--- src/rtl/conware_gen_sequencer.sv ---
// conware_gen_sequencer: owns the Game of Life board between generations,
// loads it, iterates it through the compute engine, then writes it out.
//
// Ports:
//   clk, rstn           clock, synchronous active-low reset
//   start, abort        launch a run (IDLE only) / return to IDLE at once
//   num_gens            generation count, latched on the accepted start
//   load_ready/valid/data   board in from the stream-to-buffer converter
//   calc_valid/ready/data   board out to the single-generation engine
//   res_valid/data          next-generation board back from the engine
//   wr_valid/ready/data     final board out to the output writer
//   busy, done          not-IDLE flag / one-cycle completion pulse
//   gen_count           generations completed in the current or last run
module conware_gen_sequencer #(
  parameter int WIDTH  = 4,
  parameter int HEIGHT = 4,
  parameter int CWIDTH = 16
) (
  input  logic                    clk,
  input  logic                    rstn,
  input  logic                    start,
  input  logic                    abort,
  input  logic [CWIDTH-1:0]       num_gens,
  output logic                    load_ready,
  input  logic                    load_valid,
  input  logic [WIDTH*HEIGHT-1:0] load_data,
  output logic                    calc_valid,
  output logic [WIDTH*HEIGHT-1:0] calc_data,
  input  logic                    calc_ready,
  input  logic                    res_valid,
  input  logic [WIDTH*HEIGHT-1:0] res_data,
  output logic                    wr_valid,
  output logic [WIDTH*HEIGHT-1:0] wr_data,
  input  logic                    wr_ready,
  output logic                    busy,
  output logic                    done,
  output logic [CWIDTH-1:0]       gen_count
);

  localparam int N = WIDTH * HEIGHT;

  typedef enum logic [2:0] {
    IDLE     = 3'd0,
    LOAD     = 3'd1,
    CALC     = 3'd2,
    WAIT_RES = 3'd3,
    WRITE    = 3'd4,
    DONE     = 3'd5
  } state_t;

  state_t state;
  state_t state_n;

  logic [N-1:0]      board;
  logic [N-1:0]      board_n;
  logic [CWIDTH-1:0] gens_l;
  logic [CWIDTH-1:0] gens_l_n;
  logic [CWIDTH-1:0] gen_cnt;
  logic [CWIDTH-1:0] gen_cnt_n;
  logic [CWIDTH-1:0] gen_inc;

  // Cannot wrap: the run stops once the count reaches gens_l.
  assign gen_inc = gen_cnt + CWIDTH'(1);

  always_ff @(posedge clk) begin
    if (!rstn) begin
      state   <= IDLE;
      board   <= '0;
      gens_l  <= '0;
      gen_cnt <= '0;
    end else begin
      state   <= state_n;
      board   <= board_n;
      gens_l  <= gens_l_n;
      gen_cnt <= gen_cnt_n;
    end
  end

  always_comb begin
    state_n   = state;
    board_n   = board;
    gens_l_n  = gens_l;
    gen_cnt_n = gen_cnt;
    unique case (state)
      IDLE: begin
        if (start) begin
          gens_l_n  = num_gens;
          gen_cnt_n = '0;
          state_n   = LOAD;
        end
      end
      LOAD: begin
        if (load_valid) begin
          board_n = load_data;
          state_n = (gens_l == '0) ? WRITE : CALC;
        end
      end
      CALC: begin
        if (calc_ready) state_n = WAIT_RES;
      end
      WAIT_RES: begin
        if (res_valid) begin
          board_n   = res_data;
          gen_cnt_n = gen_inc;
          state_n   = (gen_inc == gens_l) ? WRITE : CALC;
        end
      end
      WRITE: begin
        if (wr_ready) state_n = DONE;
      end
      DONE: begin
        state_n = IDLE;
      end
      default: begin
        state_n = IDLE;
      end
    endcase
    // Abort wins over every transition and freezes the datapath,
    // so the partial board and count stay visible afterwards.
    if (abort) begin
      state_n   = IDLE;
      board_n   = board;
      gens_l_n  = gens_l;
      gen_cnt_n = gen_cnt;
    end
  end

  // Handshake and status outputs come straight from the state register.
  assign load_ready = (state == LOAD);
  assign calc_valid = (state == CALC);
  assign wr_valid   = (state == WRITE);
  assign done       = (state == DONE);
  assign busy       = (state != IDLE);

  assign calc_data = board;
  assign wr_data   = board;
  assign gen_count = gen_cnt;

endmodule
--- config.mk ---
export PLATFORM = ihp-sg13g2
export DESIGN_NAME = conware_gen_sequencer
export DESIGN_NICKNAME = d
export VERILOG_FILES = /design/src/rtl/conware_gen_sequencer.sv
export SDC_FILE = /design/constraint.sdc
export NUM_CORES = 1
export LEC_CHECK = 0
export BUFFER_PORTS_ARGS = -buffer_cell sg13g2_buf_2
export CAP_MARGIN = 20
export CORE_UTILIZATION = 45
export CTS_CLUSTER_SIZE = 6
export DETAILED_ROUTE_END_ITERATION = 8
export PLACE_DENSITY_LB_ADDON = 0.1
export SETUP_SLACK_MARGIN = 0.4
export SLEW_MARGIN = 5
export SYNTH_ARGS = -nofsm -noshare
export SYNTH_HDL_FRONTEND = slang
export SYNTH_SLANG_ARGS = --single-unit
--- constraint.sdc ---
create_clock -name clk -period 1.41 [get_ports clk]
set_clock_uncertainty 0.15 [all_clocks]
set_input_delay 0.0705 -clock clk [delete_from_list [all_inputs] [get_ports clk]]
set_output_delay 0.0705 -clock clk [all_outputs]
set_load 0.005 [all_outputs]
==> run summary, run 1 <==
Count of inserted antenna diode cells: 0
Max-capacitance violation count: 0
Setup slack, reg-to-reg: -0.01 ns
Maximum level of the CTS H-tree: 3
Number of buffer and inverter instances along the worst setup path: 0
DR vias: 3,652
Critical path depth in cells: 6
Maximum single-stage delay on the critical path: 0.21 ns
Post-Syn Area: 0.005980 sq mm
Final period util: 100.8%
Placement row count: 30
Number of different library cells in the post-synthesis netlist: 33
Nature of the critical path startpoint: register
Cell class contributing the biggest share of worst-path delay: simple AND/OR/NAND/NOR gates
Most used standard cells in the synthesized netlist: sg13g2_dfrbpq_1 (51), sg13g2_nor2_1 (41), sg13g2_mux2_1 (35), sg13g2_buf_1 (31), sg13g2_nor3_1 (25)
Type of the worst setup path: reg -> reg
Dominant cell type by count on the critical path: sg13g2_o21ai_1
Type of the most critical hold path: in -> reg
Signed area change from the synthesized netlist to the final layout: 62.11%
Post-layout minimum cycle time: 1.422 ns
Routed wire length on Metal3: 6487 microns
Maximum ir drop on the vdd rail: 6801 uV
Leftover overflow at the end of global routing: 0
Worst setup path end: state[2]
Clock tree from TritonCTS: built
Pre-CTS WS: -0.02829 ns
Die Span Y: 150.3 microns
Launch point of the critical path: gen_count[3]
Number of standard cells after synthesis: 387
Chip Width: 150.3 microns
Clock-pin transition on the worst setup and hold timing paths: 0.05 ns
Fraction of final layout cells with drive strength greater than 1: 35.07%
FF-to-FF path depth: 6
Share of the synthesized area in the top cell type: 41.78%
Power Density: 313.7 mW/mm^2
Area enclosed by the die boundary: 0.02258 sq mm
Metal2 layer wirelength in the final routing: 9080 microns
Tap Count: 0
Mean area per synthesized cell: 15.45 sq um
Cell leakage power: 293.8 nW
Vias in the first global route: 3,658
Clock Sinks: 51
Length of routed Metal4 wiring: 546 microns
Fin worst setup slack: -0.01198 ns
Count of placed standard cells in the final layout, fillers left out: 690
Synth area leader: sg13g2_dfrbpq_1
Post-route core utilization: 74.52%
Placed Cells incl. Taps: 566
Library cell used as clock root buffer: sg13g2_buf_4
Global-route wire length before repair: 24,160 microns
Total clock buffers created by CTS: 9
Unrepaired setup endpoints after global routing: yes
Worst skew pair latency: 0.24 ns
Final Setup Violations: 1
Max FO, Critical Path: 4
Data arrival time of the worst path: 1.38 ns
FMAX: 703.2 MHz
Worst max-slew margin expressed relative to the limit: 90.29%
Remaining antenna violation count: 0
Crit path cell chain: and4_1 > mux2_2 > mux2_1 > o21ai_1 > nand4_1 > o21ai_1
Critical-path top delay cell: sg13g2_dfrbpq_2
Final hold violation count: 0
I/O pin count: 109
DRT Wirelength: 16,110 microns
Register bit total from synthesis: 51
Pre-antenna DRT Iters: 4
Post-synth top flop: sg13g2_dfrbpq_1
Startpoint of the most critical register-to-register path: gen_count[3]
GR Util All Layers: 9.433%
Violated checks: negative setup slack
Least-Margin Pin Slew: 0.2435 ns
Average wire length per cell after detail routing: 23.35 microns
Destination of the worst register-to-register timing path: state[2]
Core ar.: 0.01301 sq mm
Post-detailed-route DRC marker count: 0
Initial antenna violation count: 0
Routability congestion estimate from global placement: 0.4877
Longest Clk Path Bufs: 2
Final TNS setup: -0.01198 ns
Number of design-rule violations left by the first detailed-router iteration: 228
Max-slew violations: 0
Ratio of routed vias to standard cells: 5.293
Pins over their fanout limit: 0
Type of element capturing the critical path: register
Data required time of the critical path: 1.37 ns
Largest net degree at the start of global routing: 9
Cell with the most instances after synthesis: sg13g2_dfrbpq_1
Nets@finish: 741
Part of the Yosys area used for sequential elements: 41.78%
Filler instances: 547
Number of buffers added on ports: 108
Post-DP HPWL: 10,770 microns
Run status: finished with violations
Top cells by area in the synthesized netlist: sg13g2_dfrbpq_1 (42%), sg13g2_mux2_1 (11%), sg13g2_nor2_1 (5.0%)
Starting utilization of the core area: 45.97%
Number of warnings issued by yosys: 1
## worst register-to-register path, stage delays in order, from the launching register on
cell and delay, ns:
sg13g2_dfrbpq_2 0.21, sg13g2_and4_1 0.20, sg13g2_mux2_2 0.19, sg13g2_mux2_1 0.12, sg13g2_o21ai_1 0.14, sg13g2_nand4_1 0.16
sg13g2_o21ai_1 0.12
## how the worst min path moves through the flow
| stage | end | depth (start not counted) | startpoint | slack (ns) |
|---|---|---|---|---|
| after global placement | gens_l[6] | 2 | rstn | 0.13 |
| after detailed placement | gens_l[9] | 2 | rstn | 0.13 |
| final | state[1] | 5 | load_valid | 0.02 |
| after CTS | gens_l[12] | 3 | rstn | 0.003 |
| after floorplan | state[1] | 3 | abort | 0.06 |
| after global routing | state[1] | 5 | load_valid | 0.004 |
## sequential cells by signal (all words and copies together), names as in the netlist
name and cells:
calc_data 16, gen_count 16, gens_l 16, state 3
## stage by stage
stage / hold slack (ns) / power, mW / area, sq um
floorplan: 0.06462 / 2.216 / 6548
global placement: 0.1250 / 2.315 / 7499
detailed placement: 0.1335 / 2.321 / 7499
CTS: 0.003043 / 3.021 / 9215
global route: 0.003633 / 3.155 / 9694
finish: 0.02245 / 3.041 / 9694
## layout make-up
type	instances	area [sq um]	share of cell area (%)
clock buffer	11	145.2	1.497
inverter	9	54.43	0.5615
sequential	51	2518	25.98
tie	51	370.1	3.818
multi-input combinational	289	3413	35.20
timing repair buffer	274	3166	32.66
clock inverter	5	27.22	0.2807
## routing by layer
metal	track usage, %	up-vias	part of all wire, %
Metal5	0	-	0
Metal4	0.08185	0	3.4
Metal3	13.34	105	40
Metal2	25.76	1617	56
Metal1	-	1930	-
## power by group
| group | switching (mW) | internal [mW] |
|---|---|---|
| registers | 0.0169 | 1.99 |
| logic | 0.172 | 0.266 |
| clock network | 0.331 | 0.262 |
| total | 0.520 | 2.52 |
## cell usage in the layout (no fill, tap or decap), types with 2 or more instances in the layout
master                  n
sg13g2_nor3_1           6
sg13g2_xor2_1           7
sg13g2_a21o_1           3
sg13g2_a21oi_2          4
sg13g2_tiehi           51
sg13g2_nand4_1          6
sg13g2_buf_1           64
sg13g2_o21ai_1         21
sg13g2_nand3_1          9
sg13g2_and2_1          21
sg13g2_or2_1            3
sg13g2_dlygate4sd3_1   54
sg13g2_a21oi_1         14
sg13g2_nand2_1         12
sg13g2_nand2_2          2
sg13g2_and3_1           3
sg13g2_dfrbpq_2        11
sg13g2_nor3_2          20
sg13g2_and4_1           4
sg13g2_nor4_2           5
sg13g2_nor4_1           5
sg13g2_or3_1            2
sg13g2_nor2_1          28
sg13g2_nand3b_1         7
sg13g2_a221oi_1         2
sg13g2_dfrbpq_1        40
sg13g2_nand2b_1         6
sg13g2_buf_4           12
sg13g2_nor2b_2         12
sg13g2_nor2b_1         12
sg13g2_xnor2_1          9
sg13g2_mux2_1          35
sg13g2_buf_8           19
sg13g2_buf_16           3
sg13g2_nor2_2          15
sg13g2_a22oi_1         11
sg13g2_buf_2          133
sg13g2_inv_1           13
## what timing repair did
item / 4_1_cts / 5_1_grt
pin swaps: 44 / 39
gates resized for setup: 59 / 59
endpoints found under the hold margin: 35 / 1
setup buffers: 39 / 15
setup endpoints to repair: 56 / 61
hold buffers: 53 / 1
## logic make-up after synthesis
group	Yosys count	share of synthesized area [%]
compound gates	56	9.338
flops	51	41.78
xor+xnor	16	3.884
other cells	1	0.1214
simple gates	181	27.82
mux	36	10.95
buf+inv	46	6.099
Power figures use the tool's default switching activity.
==> run 2, diff against run 1 <==
--- a/config.mk
+++ b/config.mk
@@ -7,7 +7,7 @@
 export LEC_CHECK = 0
 export BUFFER_PORTS_ARGS = -buffer_cell sg13g2_buf_2
 export CAP_MARGIN = 20
-export CORE_UTILIZATION = 45
+export CORE_UTILIZATION = 48
 export CTS_CLUSTER_SIZE = 6
 export DETAILED_ROUTE_END_ITERATION = 8
 export PLACE_DENSITY_LB_ADDON = 0.1
==> run 2 against run 1 <==
The flow finishes with violations (negative hold slack). Sequential power hardly changed. Clock power increased by 0.7%. Cell count fell by 3.0%. Utilization up 4.2 points.
==> run summary, run 2 (same netlist as run 1, synthesis figures left out) <==
Run status: finished with violations
Violated checks: negative hold slack
Most common cell after layout, fill and taps aside: sg13g2_buf_2
Count of placed standard cells in the final layout, fillers left out: 669
DR vias: 3,698
Type of the worst setup path: reg -> reg
Type of the most critical hold path: in -> reg
Maximum ir drop on the vdd rail: 3991 uV
Max-capacitance violation count: 0
Remaining antenna violation count: 0
Post-detailed-route DRC marker count: 0
Number of buffers added on ports: 108
Final Setup Violations: 0
Area enclosed by the die boundary: 0.02150 sq mm
Worst max-slew margin expressed relative to the limit: 89.89%
Fraction of final layout cells with drive strength greater than 1: 35.72%
Power Density: 316.9 mW/mm^2
Tap Count: 0
Data required time of the critical path: 1.37 ns
Total clock buffers created by CTS: 9
Post-route core utilization: 78.73%
Final period util: 99.22%
Largest net degree at the start of global routing: 9
DRT Wirelength: 17,020 microns
Post-layout minimum cycle time: 1.399 ns
Fin worst setup slack: 0.01106 ns
Startpoint of the tightest hold check path: rstn
Global-route wire length before repair: 24,310 microns
I/O pin count: 109
Maximum level of the CTS H-tree: 3
Count of inserted antenna diode cells: 0
Signed area change from the synthesized netlist to the final layout: 60.71%
Least-Margin Pin Slew: 0.2535 ns
Footprint of the multi-input gates: 0.003424 sq mm
Nets@finish: 720
Max FO, Critical Path: 4
Startpoint of the most critical register-to-register path: gen_count[5]
Starting utilization of the core area: 48.99%
Library cell used as clock root buffer: sg13g2_buf_4
Chip Width: 146.6 microns
Crit path cell chain: nand3_1 > buf_2 > nor4_2 > buf_2 > and3_1 > o21ai_1 > a22oi_1 > nor2_1
Cell class contributing the biggest share of worst-path delay: simple AND/OR/NAND/NOR gates
Final worst hold slack: -0.002039 ns
Routability congestion estimate from global placement: 0.4837
Nature of the critical path startpoint: register
Core ar.: 0.01221 sq mm
Longest Clk Path Bufs: 2
Final TNS setup: 0 ns
Unrepaired setup endpoints after global routing: yes
Number of buffer and inverter instances along the worst setup path: 2
Vias in the first global route: 3,555
Launch point of the critical path: gen_count[5]
Clock-pin transition on the worst setup and hold timing paths: 0.05 ns
Pins over their fanout limit: 0
Flip-flop and latch area: 0.002515 sq mm
Total cell area at the placement stage: 0.007504 sq mm
FMAX: 714.8 MHz
Final hold violation count: 1
Clock Sinks: 51
GR Util All Layers: 10.04%
Average wire length per cell after detail routing: 25.45 microns
Number of design-rule violations left by the first detailed-router iteration: 284
Type of element capturing the critical path: register
Pre-antenna DRT Iters: 4
Ratio of routed vias to standard cells: 5.528
Leftover overflow at the end of global routing: 0
Filler instances: 488
Pre-CTS WS: 0.009342 ns
Most used cells in the layout excluding fill and tap cells: sg13g2_buf_2 (127), sg13g2_tiehi (51), sg13g2_dlygate4sd3_1 (51)
Overall power consumption: 3.046 mW
Dominant cell type by count on the critical path: sg13g2_buf_2
Clock tree from TritonCTS: built
Worst skew pair latency: 0.24 ns
Critical-path top delay cell: sg13g2_dfrbpq_1
Maximum single-stage delay on the critical path: 0.22 ns
Placement row count: 29
Initial antenna violation count: 0
Die Span Y: 146.6 microns
Placed Cells incl. Taps: 567
Data arrival time of the worst path: 1.36 ns
Post-route cell area: 0.009611 sq mm
Max-slew violations: 0
Post-DP HPWL: 10,470 microns
Cell leakage power: 250.0 nW
-- run 2: changes by cell type in the layout (fill, tap and decap cells not counted), moves of 2 or more --
| cell | change |
|---|---|
| sg13g2_dfrbpq_1 | +2 |
| sg13g2_dlygate4sd3_1 | -3 |
| sg13g2_dfrbpq_2 | -2 |
| sg13g2_buf_1 | -14 |
| sg13g2_buf_16 | +3 |
| sg13g2_nor2b_1 | -2 |
| sg13g2_buf_2 | -6 |
| sg13g2_nor2b_2 | +2 |
-- run 2: worst paths after layout --
kind,endpoint,slack [ns],cells after the start
worst max register to register,gen_count[13],0.01,8
worst min register to register,calc_data[15],0.18,2
worst max-delay path,gen_count[13],0.01,8
worst min-delay path,gen_count[10],-0.002,3
-- run 2: layout make-up --
type / count / share of cell area, %
timing repair buffer: 253 / 31.98
sequential: 51 / 26.17
clock buffer: 11 / 1.510
tie: 51 / 3.851
clock inverter: 5 / 0.2832
multi-input combinational: 289 / 35.62
inverter: 9 / 0.5852
-- run 2: report_power, final --
part           internal, mW  total (mW)  switching [mW]
Combinational         0.263       0.439           0.175
Clock                 0.262       0.597           0.334
Sequential             1.99        2.01          0.0188
-- run 2: what timing repair did --
action | 4_1_cts | 5_1_grt
pin swaps | 38 | 26
setup buffers | 26 | 9
resized for setup | 76 | 50
setup endpoints to repair | 57 | 59
hold endpoints to repair | 34 | 1
hold buffers | 50 | 1
gates cloned | 0 | 0
-- run 2: tightest hold or removal path: cells and delay by family --
kind	cells	cell delay (ns)
AO/OA/AOI/OAI	1	0.06
buffers and inverters	2	0.21
-- run 2: routing by layer --
layer / share of wire, % / GRT usage, % / wire [microns] / vias up
Metal3: 37 / 13.26 / 6322 / 131
Metal2: 57 / 28.74 / 9669 / 1675
Metal4: 5.9 / 0.08580 / 1008 / 3
Metal5: 0.13 / 0 / 22 / -
Metal1: - / - / - / 1889
==> run 3, diff against run 2 <==
--- a/config.mk
+++ b/config.mk
@@ -11,7 +11,6 @@
 export CTS_CLUSTER_SIZE = 6
 export DETAILED_ROUTE_END_ITERATION = 8
 export PLACE_DENSITY_LB_ADDON = 0.1
-export SETUP_SLACK_MARGIN = 0.4
 export SLEW_MARGIN = 5
 export SYNTH_ARGS = -nofsm -noshare
 export SYNTH_HDL_FRONTEND = slang
==> run 3 against run 2 <==
The run now ends clean. Wire length shrank 15%. Critical path depth shrank 1. Critical path type unchanged. Via count fell by 6.8%. Worst hold slack gained 0.11 ns. Global-route usage is 0.83 points lower. Combinational power down 13%. Register-to-register slack about the same. Setup slack improved by 0.00066 ns. Cell count down 2.4%. Utilization decreased by 7.2 points. Non-clock buffer count decreased by 16.
==> run summary, run 3 (same netlist as run 1, synthesis figures left out) <==
Fin worst setup slack: 0.01172 ns
Clock-pin transition on the worst setup and hold timing paths: 0.06 ns
Filler instances: 579
Setup slack, reg-to-reg: 0.01 ns
Length of routed Metal4 wiring: 235 microns
Worst max-slew margin expressed relative to the limit: 90.54%
Launch point of the critical path: gen_count[3]
Final hold violation count: 0
Final period util: 99.17%
Nature of the critical path startpoint: register
Footprint of the multi-input gates: 0.003168 sq mm
Share of total power in the clock network: 20.0%
Worst hold stages: 5
Signed area change from the synthesized netlist to the final layout: 46.00%
Switching power as a share of total power: 16.75%
GR Util All Layers: 9.206%
Routed wire length on Metal3: 5907 microns
Core ar.: 0.01221 sq mm
Max-slew violations: 0
Worst skew pair latency: 0.24 ns
Largest net degree at the start of global routing: 9
Crit path cell chain: nand3_1 > buf_2 > nor4_2 > nand4_1 > nor2_2 > nand3b_1 > a21oi_1
Type of element capturing the critical path: register
Count of inserted antenna diode cells: 0
Max FO, Critical Path: 5
Cell class contributing the biggest share of worst-path delay: simple AND/OR/NAND/NOR gates
Average wire length per cell after detail routing: 22.22 microns
Fraction of final layout cells with drive strength greater than 1: 23.58%
Most common cell after layout, fill and taps aside: sg13g2_buf_2
Most used cells in the layout excluding fill and tap cells: sg13g2_buf_2 (118), sg13g2_buf_1 (62), sg13g2_dlygate4sd3_1 (52)
Number of design-rule violations left by the first detailed-router iteration: 200
Longest Clk Path Bufs: 2
Type of the worst setup path: reg -> reg
Max-capacitance violation count: 0
Startpoint of the most critical register-to-register path: gen_count[3]
Die Span Y: 146.6 microns
Chip Width: 146.6 microns
Vias in the first global route: 3,433
Post-route core utilization: 71.52%
I/O pin count: 109
Pins over their fanout limit: 0
Critical path depth in cells: 7
Routability congestion estimate from global placement: 0.4860
Sw power: 0.4999 mW
Flip-flop and latch area: 0.002506 sq mm
Run status: finished, final reports clean
Unrepaired setup endpoints after global routing: yes
Final Setup Violations: 0
Placement row count: 29
Power Density: 341.8 mW/mm^2
FF-to-FF path depth: 7
Tap Count: 0
Number of buffer and inverter instances along the worst setup path: 1
DRT Wirelength: 14,510 microns
Maximum ir drop on the vdd rail: 6790 uV
Nets@finish: 704
Worst setup path end: gen_count[15]
Library cell used as clock root buffer: sg13g2_buf_4
Post-layout minimum cycle time: 1.398 ns
Maximum single-stage delay on the critical path: 0.22 ns
Remaining antenna violation count: 0
Number of buffers added on ports: 108
Data required time of the critical path: 1.37 ns
Pre-CTS WS: -0.01905 ns
Post-detailed-route DRC marker count: 0
DR vias: 3,448
Ratio of routed vias to standard cells: 5.280
Clock tree from TritonCTS: built
Sequential power share: 67.3%
Area enclosed by the die boundary: 0.02150 sq mm
Pre-antenna DRT Iters: 4
Cell-internal power: 2.484 mW
Global-route wire length before repair: 22,640 microns
Final TNS setup: 0 ns
Destination of the worst register-to-register timing path: gen_count[15]
Data arrival time of the worst path: 1.36 ns
Starting utilization of the core area: 48.99%
Least-Margin Pin Slew: 0.2371 ns
Total clock buffers created by CTS: 9
Type of the most critical hold path: in -> reg
Critical-path top delay cell: sg13g2_dfrbpq_2
FMAX: 715.2 MHz
Metal2 layer wirelength in the final routing: 8368 microns
Cell leakage power: 279.0 nW
Relative contribution of combinational cells to total power: 12.7%
Initial antenna violation count: 0
Leftover overflow at the end of global routing: 0
Post-DP HPWL: 10,730 microns
Clock Sinks: 51
Maximum level of the CTS H-tree: 3
run 3: cell count changes in the layout (fill, tap and decap cells not counted), moves of 12 or more:
cell,previous run,this run
sg13g2_nor3_2,21,1
sg13g2_nor2b_2,14,1
sg13g2_buf_1,50,62
sg13g2_buf_8,18,1
sg13g2_nor2b_1,10,23
sg13g2_nor3_1,5,25
run 3: worst min-delay path by stage:
stage,start,endpoint,slack (ns)
2_1_floorplan,abort,state[1],0.06
3_5_place_dp,rstn,gens_l[15],0.14
5_1_grt,res_valid,state[0],0.12
6_report,calc_ready,state[0],0.11
4_1_cts,res_valid,state[1],0.08
3_3_place_gp,rstn,gens_l[13],0.13
run 3: power by group through the flow:
stage / combinational (mW) / clock [mW] / sequential [mW]
finish: 0.380 / 0.596 / 2.01
global route: 0.414 / 0.668 / 2.01
CTS: 0.369 / 0.615 / 2.01
global placement: 0.274 / 0 / 2.04
detailed placement: 0.280 / 0 / 2.04
floorplan: 0.164 / 0 / 2.04
run 3: repair_timing:
item / in CTS / in global routing
endpoints found under the hold margin: 37 / 0
hold buffers: 52 / 0
resized for setup: 1 / 16
setup buffers: 4 / 11
pin swaps: 4 / 16
endpoints found under the setup margin: 7 / 31
run 3: per-stage QoR:
step	hold WS, ns	total power, mW	instance area [sq um]	std cells
3_5_place_dp	0.1379	2.318	7490	570
4_1_cts	0.07553	2.991	8566	642
2_1_floorplan	0.06462	2.200	6345	437
6_report	0.1071	2.984	8731	653
5_1_grt	0.1162	3.090	8731	653
3_3_place_gp	0.1311	2.310	7490	570
run 3: per-layer routing:
| metal | global-route usage, % | vias up | part of all wire [%] |
|---|---|---|---|
| Metal5 | 0 | - | 0 |
| Metal1 | - | 1854 | - |
| Metal3 | 12.87 | 59 | 41 |
| Metal4 | 0.02145 | 0 | 1.6 |
| Metal2 | 25.48 | 1535 | 58 |
run 3: area by class of cell:
type | count | area share (%)
Clock inverter | 5 | 0.3117
Tie cell | 51 | 4.239
Multi-Input combinational cell | 289 | 36.28
Inverter | 9 | 0.5611
Clock buffer | 11 | 1.663
Timing Repair Buffer | 237 | 28.24
Sequential cell | 51 | 28.70
run 3: worst reg2reg max path, stage delays in order (launching register included):
cell             delay (ns)
sg13g2_dfrbpq_2        0.22
sg13g2_nand3_1         0.11
sg13g2_buf_2           0.12
sg13g2_nor4_2          0.18
sg13g2_nand4_1         0.21
sg13g2_nor2_2          0.12
sg13g2_nand3b_1        0.09
sg13g2_a21oi_1         0.07
